[config.mk]
export PLATFORM = asap7
export DESIGN_NAME = dino_motion_ctrl
export DESIGN_NICKNAME = d
export VERILOG_FILES = /design/src/rtl/dino_pkg.sv /design/src/rtl/dino_tick_gen.sv /design/src/rtl/dino_motion_ctrl.sv
export SDC_FILE = /design/constraint.sdc
export NUM_CORES = 1
export LEC_CHECK = 0
export ABC_AREA = 1
export BUFFER_PORTS_ARGS = -buffer_cell BUFx2_ASAP7_75t_R
export CAP_MARGIN = 20
export CORE_MARGIN = 1.5
export CORE_UTILIZATION = 25
export CORNER = WC
export DETAILED_ROUTE_END_ITERATION = 7
export PLACE_DENSITY = 0.44
export SLEW_MARGIN = 5
export SYNTH_ARGS = -nofsm -noshare
export SYNTH_HDL_FRONTEND = slang
export SYNTH_SLANG_ARGS = --single-unit
[constraint.sdc]
# times in ps, capacitances in fF
create_clock -name clk -period 590 [get_ports clk]
set_input_delay 59 -clock clk [delete_from_list [all_inputs] [get_ports clk]]
set_output_delay 59 -clock clk [all_outputs]
set_load 2 [all_outputs]
[src/rtl/dino_pkg.sv]
// Shared types and constants for the Dino runner motion sequencer.
package dino_pkg;

  localparam int unsigned STEP_W = 6;
  localparam int unsigned Y_W    = 9;

  localparam logic [Y_W-1:0] SPD_FAST = Y_W'(6);
  localparam logic [Y_W-1:0] SPD_MID  = Y_W'(4);
  localparam logic [Y_W-1:0] SPD_SLOW = Y_W'(2);

  typedef enum logic [2:0] {
    ST_IDLE,
    ST_RUN,
    ST_RISE,
    ST_FALL,
    ST_SQUAT,
    ST_OVER
  } dino_state_e;

  typedef enum logic [1:0] {
    GS_IDLE = 2'd0,
    GS_PLAY = 2'd1,
    GS_OVER = 2'd2
  } game_state_e;

  // Per-step speed; the fall profile is the rise profile played backwards.
  function automatic logic [Y_W-1:0] phase_speed(input logic [STEP_W-1:0] cnt,
                                                 input logic              falling,
                                                 input int unsigned       p1,
                                                 input int unsigned       p2,
                                                 input int unsigned       p3);
    int unsigned idx;
    idx = falling ? (p1 + p2 + p3 - 32'd1 - 32'(cnt)) : 32'(cnt);
    if (idx < p1)           return SPD_FAST;
    else if (idx < p1 + p2) return SPD_MID;
    else                    return SPD_SLOW;
  endfunction

endpackage

[src/rtl/dino_tick_gen.sv]
// Synchronises the slow step clock and emits a one-cycle tick per rising edge.
module dino_tick_gen (
  input  logic clk,
  input  logic clrn,
  input  logic step_clk_i,
  output logic tick_o
);

  logic [2:0] sync_q;
  logic       tick_q;

  always_ff @(posedge clk or negedge clrn) begin
    if (!clrn) begin
      sync_q <= 3'b000;
      tick_q <= 1'b0;
    end else begin
      sync_q <= {sync_q[1:0], step_clk_i};
      tick_q <= sync_q[1] & ~sync_q[2];
    end
  end

  assign tick_o = tick_q;

endmodule

[src/rtl/dino_motion_ctrl.sv]
// Dino game-state and jump/squat motion sequencer, stepped by a synchronised tick.
// Define DINO_JUMP_BUFFER_EN to buffer a jump pressed during the last 4 fall steps.
module dino_motion_ctrl
  import dino_pkg::*;
#(
  parameter int unsigned GROUND_Y  = 196,
  parameter int unsigned LEG_TICKS = 8,
  parameter int unsigned P1_STEPS  = 10,
  parameter int unsigned P2_STEPS  = 10,
  parameter int unsigned P3_STEPS  = 12
) (
  input  logic           clk,
  input  logic           clrn,
  input  logic           step_clk,
  input  logic           jump_req,
  input  logic           squat_req,
  input  logic           crash,
  input  logic           restart,
  output logic [Y_W-1:0] dino_y,
  output logic           leg_sel,
  output logic           squatting,
  output logic           airborne,
  output logic [1:0]     game_state,
  output logic           land_pulse
);

  localparam int unsigned TOTAL   = P1_STEPS + P2_STEPS + P3_STEPS;
  localparam int unsigned RISE_PX = 6 * P1_STEPS + 4 * P2_STEPS + 2 * P3_STEPS;
  localparam int unsigned LEG_W   = (LEG_TICKS > 1) ? $clog2(LEG_TICKS) : 1;
  localparam logic [STEP_W-1:0] LAST_STEP = STEP_W'(TOTAL - 1);
  localparam logic [LEG_W-1:0]  LEG_LAST  = LEG_W'(LEG_TICKS - 1);
  localparam logic [Y_W-1:0]    GROUND    = Y_W'(GROUND_Y);

  if (GROUND_Y < RISE_PX) begin : g_bad_ground
    $error("GROUND_Y smaller than total jump rise");
  end
  if (TOTAL > (1 << STEP_W) || TOTAL < 4) begin : g_bad_steps
    $error("jump step count does not fit the step counter");
  end

  logic tick;

  dino_tick_gen u_tick (
    .clk       (clk),
    .clrn      (clrn),
    .step_clk_i(step_clk),
    .tick_o    (tick)
  );

  dino_state_e       state_q, state_d;
  logic [Y_W-1:0]    y_q, y_d;
  logic [STEP_W-1:0] step_q, step_d;
  logic [LEG_W-1:0]  leg_cnt_q, leg_cnt_d;
  logic              leg_sel_q, leg_sel_d;
  logic              squat_q, squat_d;
  logic              air_q, air_d;
  logic [1:0]        gs_q, gs_d;
  logic              land_q, land_d;
`ifdef DINO_JUMP_BUFFER_EN
  localparam logic [STEP_W-1:0] BUF_FROM = STEP_W'(TOTAL - 4);
  logic              jbuf_q, jbuf_d;
`endif

  // Next-state and next-output logic
  always_comb begin
    state_d   = state_q;
    y_d       = y_q;
    step_d    = step_q;
    leg_cnt_d = leg_cnt_q;
    leg_sel_d = leg_sel_q;
    land_d    = 1'b0;
`ifdef DINO_JUMP_BUFFER_EN
    jbuf_d    = jbuf_q;
`endif
    if (crash && (state_q inside {ST_RUN, ST_RISE, ST_FALL, ST_SQUAT})) begin
      state_d = ST_OVER;
`ifdef DINO_JUMP_BUFFER_EN
      jbuf_d  = 1'b0;
`endif
    end else begin
      case (state_q)
        ST_IDLE: begin
          y_d = GROUND;
          if (jump_req || restart) begin
            state_d   = ST_RUN;
            step_d    = '0;
            leg_cnt_d = '0;
          end
        end
        ST_RUN: begin
          if (jump_req) begin
            state_d = ST_RISE;
            step_d  = '0;
          end else if (squat_req) begin
            state_d = ST_SQUAT;
          end else if (tick) begin
            if (leg_cnt_q == LEG_LAST) begin
              leg_sel_d = ~leg_sel_q;
              leg_cnt_d = '0;
            end else begin
              leg_cnt_d = leg_cnt_q + LEG_W'(1);
            end
          end
        end
        ST_RISE: begin
          if (tick) begin
            y_d = y_q - phase_speed(step_q, 1'b0, P1_STEPS, P2_STEPS, P3_STEPS);
            if (step_q == LAST_STEP) begin
              state_d = ST_FALL;
              step_d  = '0;
            end else begin
              step_d = step_q + STEP_W'(1);
            end
          end
        end
        ST_FALL: begin
`ifdef DINO_JUMP_BUFFER_EN
          if (jump_req && step_q >= BUF_FROM) jbuf_d = 1'b1;
`endif
          if (tick) begin
            if (step_q == LAST_STEP) begin
              y_d     = GROUND;
              land_d  = 1'b1;
              step_d  = '0;
              state_d = ST_RUN;
`ifdef DINO_JUMP_BUFFER_EN
              if (jbuf_d) begin
                state_d = ST_RISE;
                jbuf_d  = 1'b0;
              end
`endif
            end else begin
              y_d    = y_q + phase_speed(step_q, 1'b1, P1_STEPS, P2_STEPS, P3_STEPS);
              step_d = step_q + STEP_W'(1);
            end
          end
        end
        ST_SQUAT: begin
          y_d = GROUND;
          if (jump_req) begin
            state_d = ST_RISE;
            step_d  = '0;
          end else if (!squat_req) begin
            state_d = ST_RUN;
          end
        end
        ST_OVER: begin
          if (restart) begin
            state_d   = ST_RUN;
            y_d       = GROUND;
            step_d    = '0;
            leg_cnt_d = '0;
          end
        end
        default: state_d = ST_IDLE;
      endcase
    end
`ifdef DINO_JUMP_BUFFER_EN
    if (restart) jbuf_d = 1'b0;
`endif
    squat_d = (state_d == ST_SQUAT);
    air_d   = (state_d == ST_RISE) || (state_d == ST_FALL);
    if (state_d == ST_IDLE)      gs_d = GS_IDLE;
    else if (state_d == ST_OVER) gs_d = GS_OVER;
    else                         gs_d = GS_PLAY;
  end

  always_ff @(posedge clk or negedge clrn) begin
    if (!clrn) begin
      state_q   <= ST_IDLE;
      y_q       <= GROUND;
      step_q    <= '0;
      leg_cnt_q <= '0;
      leg_sel_q <= 1'b0;
      squat_q   <= 1'b0;
      air_q     <= 1'b0;
      gs_q      <= GS_IDLE;
      land_q    <= 1'b0;
`ifdef DINO_JUMP_BUFFER_EN
      jbuf_q    <= 1'b0;
`endif
    end else begin
      state_q   <= state_d;
      y_q       <= y_d;
      step_q    <= step_d;
      leg_cnt_q <= leg_cnt_d;
      leg_sel_q <= leg_sel_d;
      squat_q   <= squat_d;
      air_q     <= air_d;
      gs_q      <= gs_d;
      land_q    <= land_d;
`ifdef DINO_JUMP_BUFFER_EN
      jbuf_q    <= jbuf_d;
`endif
    end
  end

  assign dino_y     = y_q;
  assign leg_sel    = leg_sel_q;
  assign squatting  = squat_q;
  assign airborne   = air_q;
  assign game_state = gs_q;
  assign land_pulse = land_q;

endmodule

-- Word level (Yosys, flattened, before mapping)
Index checks and enable logic that the tools add are counted.
- add/subtract/negate cells: 5
- order comparisons: 4
- equality and inequality tests: 20
- muxes and demuxes: 47
- bitwise logic cells: 6
- reduce and logical (&&, ||, !) cells: 16
- operators by type and width (operator ; count):
    9-bit two-way mux ; 11
    3-bit two-way mux ; 21
    9-bit one-hot mux with 4 select lines ; 1
    32-bit by 4-bit less-than comparator with 1-bit output (second input constant) ; 1
    32-bit by 5-bit less-than comparator with 1-bit output (second input constant) ; 1
    6-bit two-way mux ; 5
    6-bit one-hot mux with 4 select lines ; 1
    3-bit one-hot mux with 6 select lines ; 1
    3-bit equality test (second input constant) ; 5
    3-bit by 2-bit equality test with 1-bit output (second input constant) ; 4
    6-bit AND reduction ; 2
    4-bit nonzero test ; 3
    2-bit by 1-bit != test with 1-bit output (second input constant) ; 5
    9-bit adder ; 1
    3-bit one-hot mux with 3 select lines ; 1
    9-bit subtractor ; 1
    2-bit != test (second input constant) ; 4
    7-bit AND reduction ; 1
    5-bit by 6-bit subtractor with 7-bit output (first input constant) ; 1
    6-bit by 1-bit adder with 6-bit output (second input constant) ; 1
    6-bit by 5-bit equality test with 1-bit output (second input constant) ; 1
    3-bit logical NOT ; 2
    6-bit by 4-bit less-than comparator with 1-bit output (second input constant) ; 1
    6-bit by 5-bit less-than comparator with 1-bit output (second input constant) ; 1
    other kinds (11) ; 22
- register bits: 31
- input bits: 7
- output and inout bits: 15
- logic and storage cells: 109

-- Logic depth before layout (Yosys ltp)
Gate-level depths: netlist of the first run.
- depth after elaboration: 12
- gate-level depth with buffers: 14
- gate-level depth less buffers: 14

-- Hierarchy
From an unflattened synthesis of the first run, not the netlist that was laid out.
- cell total of the unflattened synthesis: 235
- area, all modules: 31.085 um^2
- by module, submodules not included (module ; instances ; cells an instance ; area each (um^2) ; seq. area each (um^2)):
    dino_motion_ctrl ; 1 ; 225 ; 29.175 ; 9.477
    dino_tick_gen ; 1 ; 10 ; 1.910 ; 1.516

-- Least setup slack after synthesis of the first run
Ideal clock, no wire load.
- path type: flip-flop to flip-flop
- from: register step_q[3]
- to: register y_q[8] (netlist: dino_y[8])
- setup time: 35.0 ps
- arrival time: 570.2 ps
- required time: 555.0 ps
- setup slack: -15.1 ps
- cell stages (with the launch flop): 14
- buffers on the path: 0
- clock period less this slack: 605.1 ps
- cells stage by stage: DFFASRHQNx1 > INVx1 > OA21x2 > NOR2x1 > AND2x2 > NOR2x1 > FAx1 > INVx1 > AND3x1 > AND3x1 > NAND2x1 > OA22x2 > OA21x2 > NOR2x1
- longest elaborated chain between the ends: 12
- elaborated cells on any way between the ends: 23
- those cells by class: add/sub (3); order compare (4); eq/ne (1); mux (15)
- RTL lines (item ; RTL line ; source):
    from (decl) ; dino_motion_ctrl.sv:52 ; logic [STEP_W-1:0] step_q, step_d;
    from (signal assigned) ; dino_motion_ctrl.sv:185 ; step_q <= step_d;
    5-bit by 6-bit subtractor with 7-bit output ; dino_pkg.sv:33 ; idx = falling ? (p1 + p2 + p3 - 32'd1 - 32'(cnt)) : 32'(cnt);
    32-bit by 5-bit less-than comparator with 1-bit output ; dino_pkg.sv:35 ; else if (idx < p1 + p2) return SPD_MID;
    3-bit two-way mux ; dino_pkg.sv:35 ;
    3-bit two-way mux ; dino_pkg.sv:34 ; if (idx < p1) return SPD_FAST;
    9-bit two-way mux ; dino_motion_ctrl.sv:121 ; if (step_q == LAST_STEP) begin
    9-bit two-way mux ; dino_motion_ctrl.sv:120 ; if (tick) begin
    9-bit two-way mux ; dino_motion_ctrl.sv:81 ; case (state_q)
    9-bit two-way mux ; dino_motion_ctrl.sv:75 ; if (crash && (state_q inside {ST_RUN, ST_RISE, ST_FALL, ST_SQUAT})) begin
    9-bit adder ; dino_motion_ctrl.sv:133 ; y_d = y_q + phase_speed(step_q, 1'b1, P1_STEPS, P2_STEPS, P3_STEPS);
    9-bit two-way mux ; dino_motion_ctrl.sv:121 ;
    9-bit two-way mux ; dino_motion_ctrl.sv:120 ;
    9-bit one-hot mux with 4 select lines (*) ; dino_motion_ctrl.sv:81 ;
    to (signal assigned) ; dino_motion_ctrl.sv:184 ; y_q <= y_d;
    to (decl) ; dino_motion_ctrl.sv:51 ; logic [Y_W-1:0] y_q, y_d;
Mark *: on every way between the ends. The rest lies on a longest branch, timed or not. The select of a mux whose other input is x is not followed.
A chain may end at the register's enable or synchronous reset.

-- Worst setup path in the final report of the first run
- from: register step_q[2]
- to: register y_q[7] (netlist: dino_y[7])
Same word-level chain as after synthesis.

==> results.sh, run 1 <==
export IMPL_die_w_um=14.2
export IMPL_finalHoldViolCount=0
export IMPL_worst_pin_slew_ps=122
export IMPL_fillers=637
export IMPL_p_leak_nw=401
export IMPL_crit_arrival_ps=622
export IMPL_hold_path_class="in -> async"
export IMPL_grt_setup_unrepaired="yes"
export IMPL_r2r_start="step_q[2]$_DFFE_PN0P_"
export IMPL_worstPathMaxFanout=3
export IMPL_clkTransAtPathRegs_ps=30
export IMPL_routed_wl_m4_um=40
export IMPL_first_global_vias=2035
export IMPL_yosys_top_cells_count="INVx1 (41), NAND2x1 (34), NOR2x1 (30)"
export IMPL_setup_worst_path_end_class="flop"
export IMPL_via_per_inst=5.25
export IMPL_grt_max_degree=16
export IMPL_synthAdderAreaFrac=0.0130
export IMPL_synth_top_cell_area_share=0.349
export IMPL_yosys_warnings=1
export IMPL_clkSinkCount=29
export IMPL_synth_avg_cell_area_um2=0.130
export IMPL_cts_root_buf="BUFx4"
export IMPL_cts_buffer_depth=2
export IMPL_syn_inst=243
export IMPL_synth_compound_area_share=0.161
export IMPL_cts_htree_levels=2
export IMPL_drcViolationCount=0
export IMPL_slew_headroom=0.619
export IMPL_clock_latency_ps=78
export IMPL_wl_m2_um=268
export IMPL_chipHeight_um=14.2
export IMPL_nets=337
export IMPL_gr_total_overflow=0
export IMPL_worst_r2r_path_depth=13
export IMPL_drive_above_1_share=0.328
export IMPL_synth_distinct_cells=35
export IMPL_status="complete, no violations"
export IMPL_fin_ws_ps=18.3
export IMPL_rows=41
export IMPL_start_util=0.254
export IMPL_gp_congestion=0.513
export IMPL_track_usage=0.0384
export IMPL_finalWirelength_um=607
export IMPL_top_layer_used="M5"
export IMPL_drtPass1Iterations=2
export IMPL_yosys_top_cells_area="DFFASRHQNx1 (35%), NAND2x1 (9.4%), NOR2x1 (8.3%)"
export IMPL_synthXorXnorAreaFrac=0.0459
export IMPL_fin_skew_ps=4.37
export IMPL_maxCapViolCount=0
export IMPL_drt_initial_drc_count=36
export IMPL_port_buffers=20
export IMPL_drv_slew=0
export IMPL_hpwl_um=481
export IMPL_final_setup_viol_count=0
export IMPL_fin_crit_ps=572
export IMPL_crit_required_ps=640
export IMPL_core_area_um2=124
export IMPL_r2r_slack_ps=18
export IMPL_ys_flop_type="DFFASRHQNx1"
export IMPL_async_flop_share=1.00
export IMPL_cts_made_buffers=5
export IMPL_netlist_area_um2=31.5
export IMPL_diodes=0
export IMPL_dr_wl_m3_um=281
export IMPL_power_density_nw_per_um2=7940
export IMPL_yosys_area_top_type="DFFASRHQNx1"
export IMPL_wire_per_inst_um=1.48
export IMPL_path_class="reg -> reg"
export IMPL_power_mw=0.314
export IMPL_die_area_um2=202
export IMPL_cts_tree="built"
export IMPL_yosysMostFrequentCell="INVx1"
export IMPL_ys_seq_area_frac=0.349
export IMPL_fin_crit_sh=0.969
export IMPL_synth_simple_area_share=0.327
export IMPL_timing_fmax_mhz=1750
export IMPL_area_growth_pct=25.8
export IMPL_grt_pass1_wl_um=972
export IMPL_post_route_util=0.320
export IMPL_synth_comb_area_leader="simple AND/OR/NAND/NOR gates"
export IMPL_start_kind="flop"
export IMPL_fin_hold_ws_ps=11.1
export IMPL_r2r_end="dino_y[7]$_DFFE_PN1P_"
export IMPL_num_vias=2159
export IMPL_io_pins=22
export IMPL_synth_seq_cells=29
export IMPL_pre_cts_slack_ps=-3.29
export IMPL_ir_worst_vdd_uv=2390
export IMPL_antenna_left=0
state kept, by name (all words and copies together) (netlist names):
name,cells
state_q,2
u_tick.sync_q,3
step_q,6
game_state,2
dino_y,8
land_pulse,1
leg_sel,1
squatting,1
airborne,1
leg_cnt_q,3
u_tick.tick_o,1
critical path, stage by stage, from the launching register on:
cell         delay [ps]
DFFASRHQNx1         101
INVx2                23
AO21x1               38
NAND2x1              19
AO21x1               39
AND2x2               34
FAx1                 46
NOR2x1               37
NAND2x1              32
NOR2x1               30
AND2x2               45
XOR2x2               42
AOI22x1              22
AO21x1               34
report_power, final:
part / switching [mW] / internal, mW
clock: 0.0166 / 0.0243
sequential: 0.0121 / 0.0572
combinational: 0.121 / 0.0826
per-layer routing:
metal	vias up	GRT usage
M1	887	-
M2	1182	0.0904
M3	73	0.0722
M4	17	0.0144
M5	0	0.0114
M6	0	0
M7	-	0
placed cells by master, fill, tap and decap left out, types with 3 or more instances in the layout:
cell type / netlist / layout
INVx2: 1 / 4
NAND3x2: 3 / 3
BUFx2: 4 / 55
OAI21x1: 11 / 11
AOI21x1: 7 / 7
NAND2x2: 3 / 3
NAND2x1: 34 / 34
XOR2x2: 9 / 9
NOR3x1: 5 / 5
AO21x1: 14 / 14
AOI22x1: 3 / 3
INVx1: 41 / 38
AND2x2: 10 / 10
AND3x1: 9 / 8
TIEHIx1: 1 / 29
NAND3x1: 3 / 3
DFFASRHQNx1: 29 / 29
OA21x2: 5 / 5
BUFx4: 0 / 5
NOR2x1: 30 / 30
area by class of cell:
| class | count | area (um^2) | area share |
|---|---|---|---|
| multi-input combinational | 158 | 17.2 | 0.436 |
| tap | 82 | 2.39 | 0.0604 |
| tie | 30 | 1.31 | 0.0331 |
| sequential | 29 | 11.0 | 0.278 |
| clock buffer | 8 | 0.991 | 0.0250 |
| inverter | 46 | 2.25 | 0.0567 |
| timing repair buffer | 58 | 4.40 | 0.111 |
worst max-delay path by stage:
stage / from / end / slack [ps] / depth (start not counted)
after floorplan: step_q[3]$_DFFE_PN0P_ / dino_y[8]$_DFFE_PN0P_ / 0.8 / 13
after global placement: step_q[2]$_DFFE_PN0P_ / dino_y[7]$_DFFE_PN1P_ / -4 / 13
after detailed placement: step_q[2]$_DFFE_PN0P_ / dino_y[7]$_DFFE_PN1P_ / -3 / 13
after CTS: step_q[2]$_DFFE_PN0P_ / dino_y[7]$_DFFE_PN1P_ / -0.03 / 13
after global routing: step_q[3]$_DFFE_PN0P_ / dino_y[8]$_DFFE_PN0P_ / -7 / 14
final: step_q[2]$_DFFE_PN0P_ / dino_y[7]$_DFFE_PN1P_ / 18 / 13
per-stage QoR:
step                setup TNS (ps)  instance area [um^2]  instances
global placement             -4.39                  36.9        382
CTS                        -0.0311                  38.6        400
detailed placement           -3.45                  36.9        382
finish                           0                  39.6        411
global route                 -14.1                  39.6        411
floorplan                        0                  32.7        271
cells by family (layout without fill, tap and decap cells):
group,after synthesis,in the layout
other,2,30
flip-flops,29,29
adder cells (fa/ha/maj),2,2
XOR/XNOR,9,9
AND/OR/NAND/NOR,101,101
buffers and inverters,54,112
AO/OA/AOI/OAI,46,46
timing repair:
action / in CTS / in global routing
pin swaps: 4 / 6
hold buffers: 2 / 1
endpoints found under the hold margin: 12 / 1
setup buffers: 8 / 10
cloned: 0 / 0
gates resized for setup: 0 / 2
setup endpoints to repair: 2 / 4
Note: power is estimated with default switching activity, not from simulation.
==> inputs of run 2 (changes only) <==
- CORE_ASPECT_RATIO: default -> 0.9
- RECOVER_POWER: default -> 100
==> run 2 against run 1 <==
  * Register-to-register slack lost 17 ps
  * Combinational power down 7%
  * Global-route usage about the same
  * Non-clock buffer count fell by 13
  * Sequential power rose by 6.3%
  * Sequential share of layout area is 0.99 points higher
  * Critical endpoint unchanged
  * Highest routed layer unchanged
==> results.sh, run 2 (synthesis gave the netlist of run 1 again) <==
export IMPL_status="complete, no violations"
export IMPL_core_area_um2=121
export IMPL_slowest_delay_ps=103
export IMPL_cts_htree_levels=2
export IMPL_r2r_start="step_q[2]$_DFFE_PN0P_"
export IMPL_path_class="reg -> reg"
export IMPL_hold_path_end="land_pulse$_DFF_PN0_"
export IMPL_die_w_um=14.8
export IMPL_clkSinkCount=29
export IMPL_crit_arrival_ps=638
export IMPL_maxCapViolCount=0
export IMPL_crit_required_ps=640
export IMPL_gr_total_overflow=0
export IMPL_drv_slew=0
export IMPL_ir_worst_vdd_uv=1590
export IMPL_p_leak_nw=376
export IMPL_num_vias=2156
export IMPL_cts_buffer_depth=2
export IMPL_nets=324
export IMPL_track_usage=0.0384
export IMPL_routed_wl_m4_um=32
export IMPL_worst_pin_slew_ps=218
export IMPL_gp_congestion=0.512
export IMPL_hold_path_class="in -> reg"
export IMPL_clkTransAtPathRegs_ps=31
export IMPL_final_setup_viol_count=0
export IMPL_min_from="crash"
export IMPL_cts_made_buffers=5
export IMPL_drtPass1Iterations=2
export IMPL_cts_root_buf="BUFx4"
export IMPL_antenna_left=0
export IMPL_port_buffers=20
export IMPL_slew_headroom=0.318
export IMPL_cpLargestDelayFamily="simple AND/OR/NAND/NOR gates"
export IMPL_crit_path_frequent_cell="AO21x1"
export IMPL_start_util=0.261
export IMPL_io_pins=22
export IMPL_grt_max_degree=30
export IMPL_fin_ws_ps=1.78
export IMPL_clock_latency_ps=78
export IMPL_wl_m2_um=279
export IMPL_path_buf_inv=1
export IMPL_fin_skew_ps=4.90
export IMPL_r2r_slack_ps=2
export IMPL_start_kind="flop"
export IMPL_hpwl_um=476
export IMPL_power_density_nw_per_um2=7990
export IMPL_timing_fmax_mhz=1700
export IMPL_area_growth_pct=21.4
export IMPL_whs_path_depth=3
export IMPL_grt_pass1_wl_um=1010
export IMPL_dr_wl_m3_um=277
export IMPL_grt_setup_unrepaired="yes"
export IMPL_via_per_inst=5.50
export IMPL_chipHeight_um=13.6
export IMPL_diodes=0
export IMPL_final_common_cell="BUFx2"
export IMPL_first_global_vias=2033
export IMPL_cts_tree="built"
export IMPL_layout_common_cells="BUFx2 (45), INVx1 (39), NAND2x1 (36)"
export IMPL_wire_per_inst_um=1.55
export IMPL_pre_cts_slack_ps=-1.55
export IMPL_drt_initial_drc_count=28
export IMPL_finalHoldViolCount=0
export IMPL_finalWirelength_um=609
export IMPL_rows=38
export IMPL_fin_crit_ps=588
export IMPL_fin_crit_sh=0.997
export IMPL_setup_worst_path_end_class="flop"
export IMPL_path_cells="INVx2 > AO21x1 > NAND2x1 > AO21x1 > AND2x2 > FAx1 > NOR2x1 > NAND2x1 > NOR2x1 > AND2x2 > XOR2x2 > AOI22x1 > AO21x1"
export IMPL_slowest_stage="DFFASRHQNx1"
export IMPL_drcViolationCount=0
export IMPL_worstPathMaxFanout=3
export IMPL_largest_reg_flops=8
export IMPL_r2r_end="dino_y[7]$_DFFE_PN1P_"
export IMPL_post_route_util=0.317
export IMPL_die_area_um2=202
export IMPL_drive_above_1_share=0.291
export IMPL_worst_r2r_path_depth=13
## run 2: cell count changes in the layout (fill, tap and decap cells not counted), sizes merged
| cell | change |
|---|---|
| BUF | -13 |
## run 2: final cells by class
cell class,count,area (um^2)
repair buffers,45,3.28
well taps,76,2.22
multi-input cells,158,17.1
fillers,629,82.6
inverters,46,2.23
flip-flops and latches,29,11.0
tie cells,30,1.31
clock buffers,8,1.06
## run 2: per-layer routing
layer	GRT usage	part of all wire
M2	0.0931	0.46
M3	0.0704	0.45
M4	0.0115	0.053
M5	0.0124	0.031
M6	0	0
M7	0	0
## run 2: stage by stage
stage | hold slack, ps | std cells | total power [mW] | cell area, um^2 | setup TNS (ps)
global placement | 65.9 | 374 | 0.267 | 36.5 | 0
global route | 13.6 | 392 | 0.323 | 38.2 | -53.8
detailed placement | 66.1 | 374 | 0.267 | 36.5 | -1.55
finish | 13.2 | 392 | 0.306 | 38.2 | 0
CTS | 3.28 | 385 | 0.310 | 37.8 | -0.382
floorplan | 16.2 | 271 | 0.243 | 32.7 | 0
## run 2: power breakdown
part           switching [mW]  total, mW  internal [mW]
logic                   0.114      0.189         0.0747
clock network          0.0165     0.0428         0.0263
registers              0.0164     0.0737         0.0572
## run 2: worst max-delay path by stage
stage	start	end	slack, ps	cells past startpoint
after detailed placement	step_q[3]$_DFFE_PN0P_	dino_y[7]$_DFFE_PN1P_	-2	13
after global placement	step_q[2]$_DFFE_PN0P_	dino_y[7]$_DFFE_PN1P_	4	13
after CTS	step_q[2]$_DFFE_PN0P_	dino_y[7]$_DFFE_PN1P_	-0.4	13
after global routing	step_q[2]$_DFFE_PN0P_	dino_y[7]$_DFFE_PN1P_	-27	13
final	step_q[2]$_DFFE_PN0P_	dino_y[7]$_DFFE_PN1P_	2	13
after floorplan	step_q[3]$_DFFE_PN0P_	dino_y[8]$_DFFE_PN0P_	0.8	13
## run 2: worst min-delay path: stages
cell and delay (ps):
BUFx2 23, INVx1 11, AND3x1 22
## run 2: timing repair
action	CTS	global route
setup endpoints to repair	2	3
hold buffers	1	1
endpoints found under the hold margin	1	1
pin swaps	0	6
setup buffers	2	6
resized for setup	0	1
==> inputs of run 3 (changes only) <==
- CORE_UTILIZATION: 25 -> 53
- PLACE_DENSITY: 0.44 -> 0.77
==> run 3 against run 2 <==
  * Clock skew is 3.4 ps higher
  * Hold slack got worse by 0.44 ps
  * Maximum frequency rose by 0.84%
  * Via count up 0.51%
  * Register-to-register slack gained 5 ps
  * Routed wire length fell by 15%
  * Combinational power is essentially flat
  * Design area fell by 2.9%
  * Global-route usage is 1.8 points higher
  * Largest power group unchanged
  * First-iteration DRC count rose by 110%
==> results.sh, run 3 (synthesis gave the netlist of run 1 again) <==
export IMPL_clkSinkCount=29
export IMPL_gp_congestion=0.555
export IMPL_path_class="reg -> reg"
export IMPL_io_pins=22
export IMPL_track_usage=0.0567
export IMPL_status="complete, no violations"
export IMPL_grt_pass1_wl_um=859
export IMPL_worst_pin_slew_ps=149
export IMPL_slowest_stage="DFFASRHQNx1"
export IMPL_post_route_util=0.653
export IMPL_nets=322
export IMPL_port_buffers=20
export IMPL_core_area_um2=56.9
export IMPL_grt_max_degree=19
export IMPL_clkTransAtPathRegs_ps=44
export IMPL_power_density_nw_per_um2=8070
export IMPL_crit_path_frequent_cell="AO21x1"
export IMPL_power_internal_mw=0.153
export IMPL_p_clk_frac=0.117
export IMPL_die_area_um2=115
export IMPL_final_common_cell="BUFx2"
export IMPL_wire_per_inst_um=1.41
export IMPL_via_per_inst=5.92
export IMPL_fin_skew_ps=8.30
export IMPL_start_util=0.554
export IMPL_ir_worst_vdd_uv=2220
export IMPL_cts_htree_levels=2
export IMPL_timing_fmax_mhz=1710
export IMPL_fin_crit_ps=583
export IMPL_largest_reg_flops=8
export IMPL_diodes=0
export IMPL_crit_arrival_ps=633
export IMPL_cts_buffer_depth=2
export IMPL_slowest_delay_ps=105
export IMPL_setup_worst_path_end_class="flop"
export IMPL_drv_slew=0
export IMPL_final_setup_viol_count=0
export IMPL_p_sw_mw=0.146
export IMPL_cts_made_buffers=5
export IMPL_antenna_left=0
export IMPL_slew_headroom=0.533
export IMPL_crit_required_ps=640
export IMPL_maxCapViolCount=0
export IMPL_finalHoldViolCount=0
export IMPL_power_mw=0.300
export IMPL_layout_common_cells="BUFx2 (49), INVx1 (41), NAND2x1 (36)"
export IMPL_path_cells="INVx1 > AO21x1 > NAND2x1 > AO21x1 > AND2x2 > FAx1 > NOR2x1 > NAND2x1 > NOR2x1 > AND2x2 > XOR2x2 > AOI22x1 > AO21x1"
export IMPL_worst_r2r_path_depth=13
export IMPL_cts_root_buf="BUFx2"
export IMPL_placed_cells=349
export IMPL_fin_crit_sh=0.989
export IMPL_p_leak_nw=364
export IMPL_stdcell_count=366
export IMPL_seqPwrFrac=0.250
export IMPL_drcViolationCount=0
export IMPL_p_comb_frac=0.634
export IMPL_grt_setup_unrepaired="yes"
export IMPL_finalWirelength_um=517
export IMPL_hpwl_um=413
export IMPL_cts_tree="built"
export IMPL_clock_latency_ps=75
export IMPL_num_vias=2167
export IMPL_drtPass1Iterations=3
export IMPL_drt_initial_drc_count=58
export IMPL_netSwitchingFraction=0.487
export IMPL_area_growth_pct=18.0
export IMPL_start_kind="flop"
export IMPL_worstPathMaxFanout=3
export IMPL_rows=26
export IMPL_gr_total_overflow=0
export IMPL_whs_path_depth=3
export IMPL_die_w_um=11.1
export IMPL_drive_above_1_share=0.280
export IMPL_first_global_vias=1995
export IMPL_hold_path_class="in -> reg"
export IMPL_chipHeight_um=10.3
-- run 3: cell count changes in the layout (fill, tap and decap cells not counted) --
cell,change
BUFx2,+4
BUFx4,-5
BUFx8,-2
INVx1,+2
INVx2,-2
BUFx10,+1
-- run 3: power by group through the flow --
stage / registers, mW / clock network [mW] / logic (mW)
floorplan: 0.0673 / 0 / 0.175
global placement: 0.0758 / 0 / 0.189
detailed placement: 0.0760 / 0 / 0.190
CTS: 0.0749 / 0.0354 / 0.191
global route: 0.0759 / 0.0369 / 0.200
finish: 0.0748 / 0.0349 / 0.190
-- run 3: layout make-up --
class / instances / area, um^2
multi-input combinational: 158 / 17.1
timing repair buffer: 43 / 3.13
inverter: 46 / 2.20
tie: 30 / 1.31
clock buffer: 8 / 0.846
sequential: 29 / 11.0
fill: 306 / 19.7
tap: 52 / 1.52
-- run 3: final timing paths --
kind / slack, ps / endpoint / startpoint
min in group asynchronous: 16 / dino_y[8]$_DFFE_PN0P_ / clrn
worst min register to register: 69 / u_tick.sync_q[1]$_DFF_PN0_ / u_tick.sync_q[0]$_DFF_PN0_
max in group asynchronous: 448 / dino_y[1]$_DFFE_PN0P_ / clrn
worst max register to register: 7 / dino_y[7]$_DFFE_PN1P_ / step_q[4]$_DFFE_PN0P_
worst min-delay path: 13 / land_pulse$_DFF_PN0_ / crash
worst max-delay path: 7 / dino_y[7]$_DFFE_PN1P_ / step_q[4]$_DFFE_PN0P_
-- run 3: repair_timing --
item                                    CTS  global route
resized for setup                         0             0
setup buffers                             0             6
hold buffers                              3             0
endpoints found under the setup margin    0             2
endpoints found under the hold margin    15             0
-- run 3: worst max-delay path, delay by kind of cell (launching register included) --
family / cells / cell delay, ps
XOR/XNOR: 1 / 42
buffers and inverters: 1 / 33
adder cells (fa/ha/maj): 1 / 46
AO/OA/AOI/OAI: 4 / 131
AND/OR/NAND/NOR: 6 / 202
flip-flops: 1 / 105
-- run 3: through the flow --
step | worst slack, ps | hold WS [ps] | cell area [um^2] | setup TNS, ps
global route | -15.9 | 10.3 | 37.1 | -51.8
global placement | 15.0 | 65.8 | 35.8 | 0
detailed placement | 4.28 | 66.0 | 35.8 | 0
finish | 6.68 | 12.8 | 37.1 | 0
CTS | 1.24 | 12.1 | 36.8 | 0
floorplan | 0.823 | 16.2 | 32.7 | 0
-- run 3: metal layers --
metal | GRT usage | up-vias | wire [um]
M1 | - | 857 | -
M6 | 0 | 0 | 0
M7 | 0 | - | 0
M3 | 0.113 | 103 | 258
M4 | 0.0193 | 19 | 39
M2 | 0.126 | 1188 | 204
M5 | 0.0167 | 0 | 14
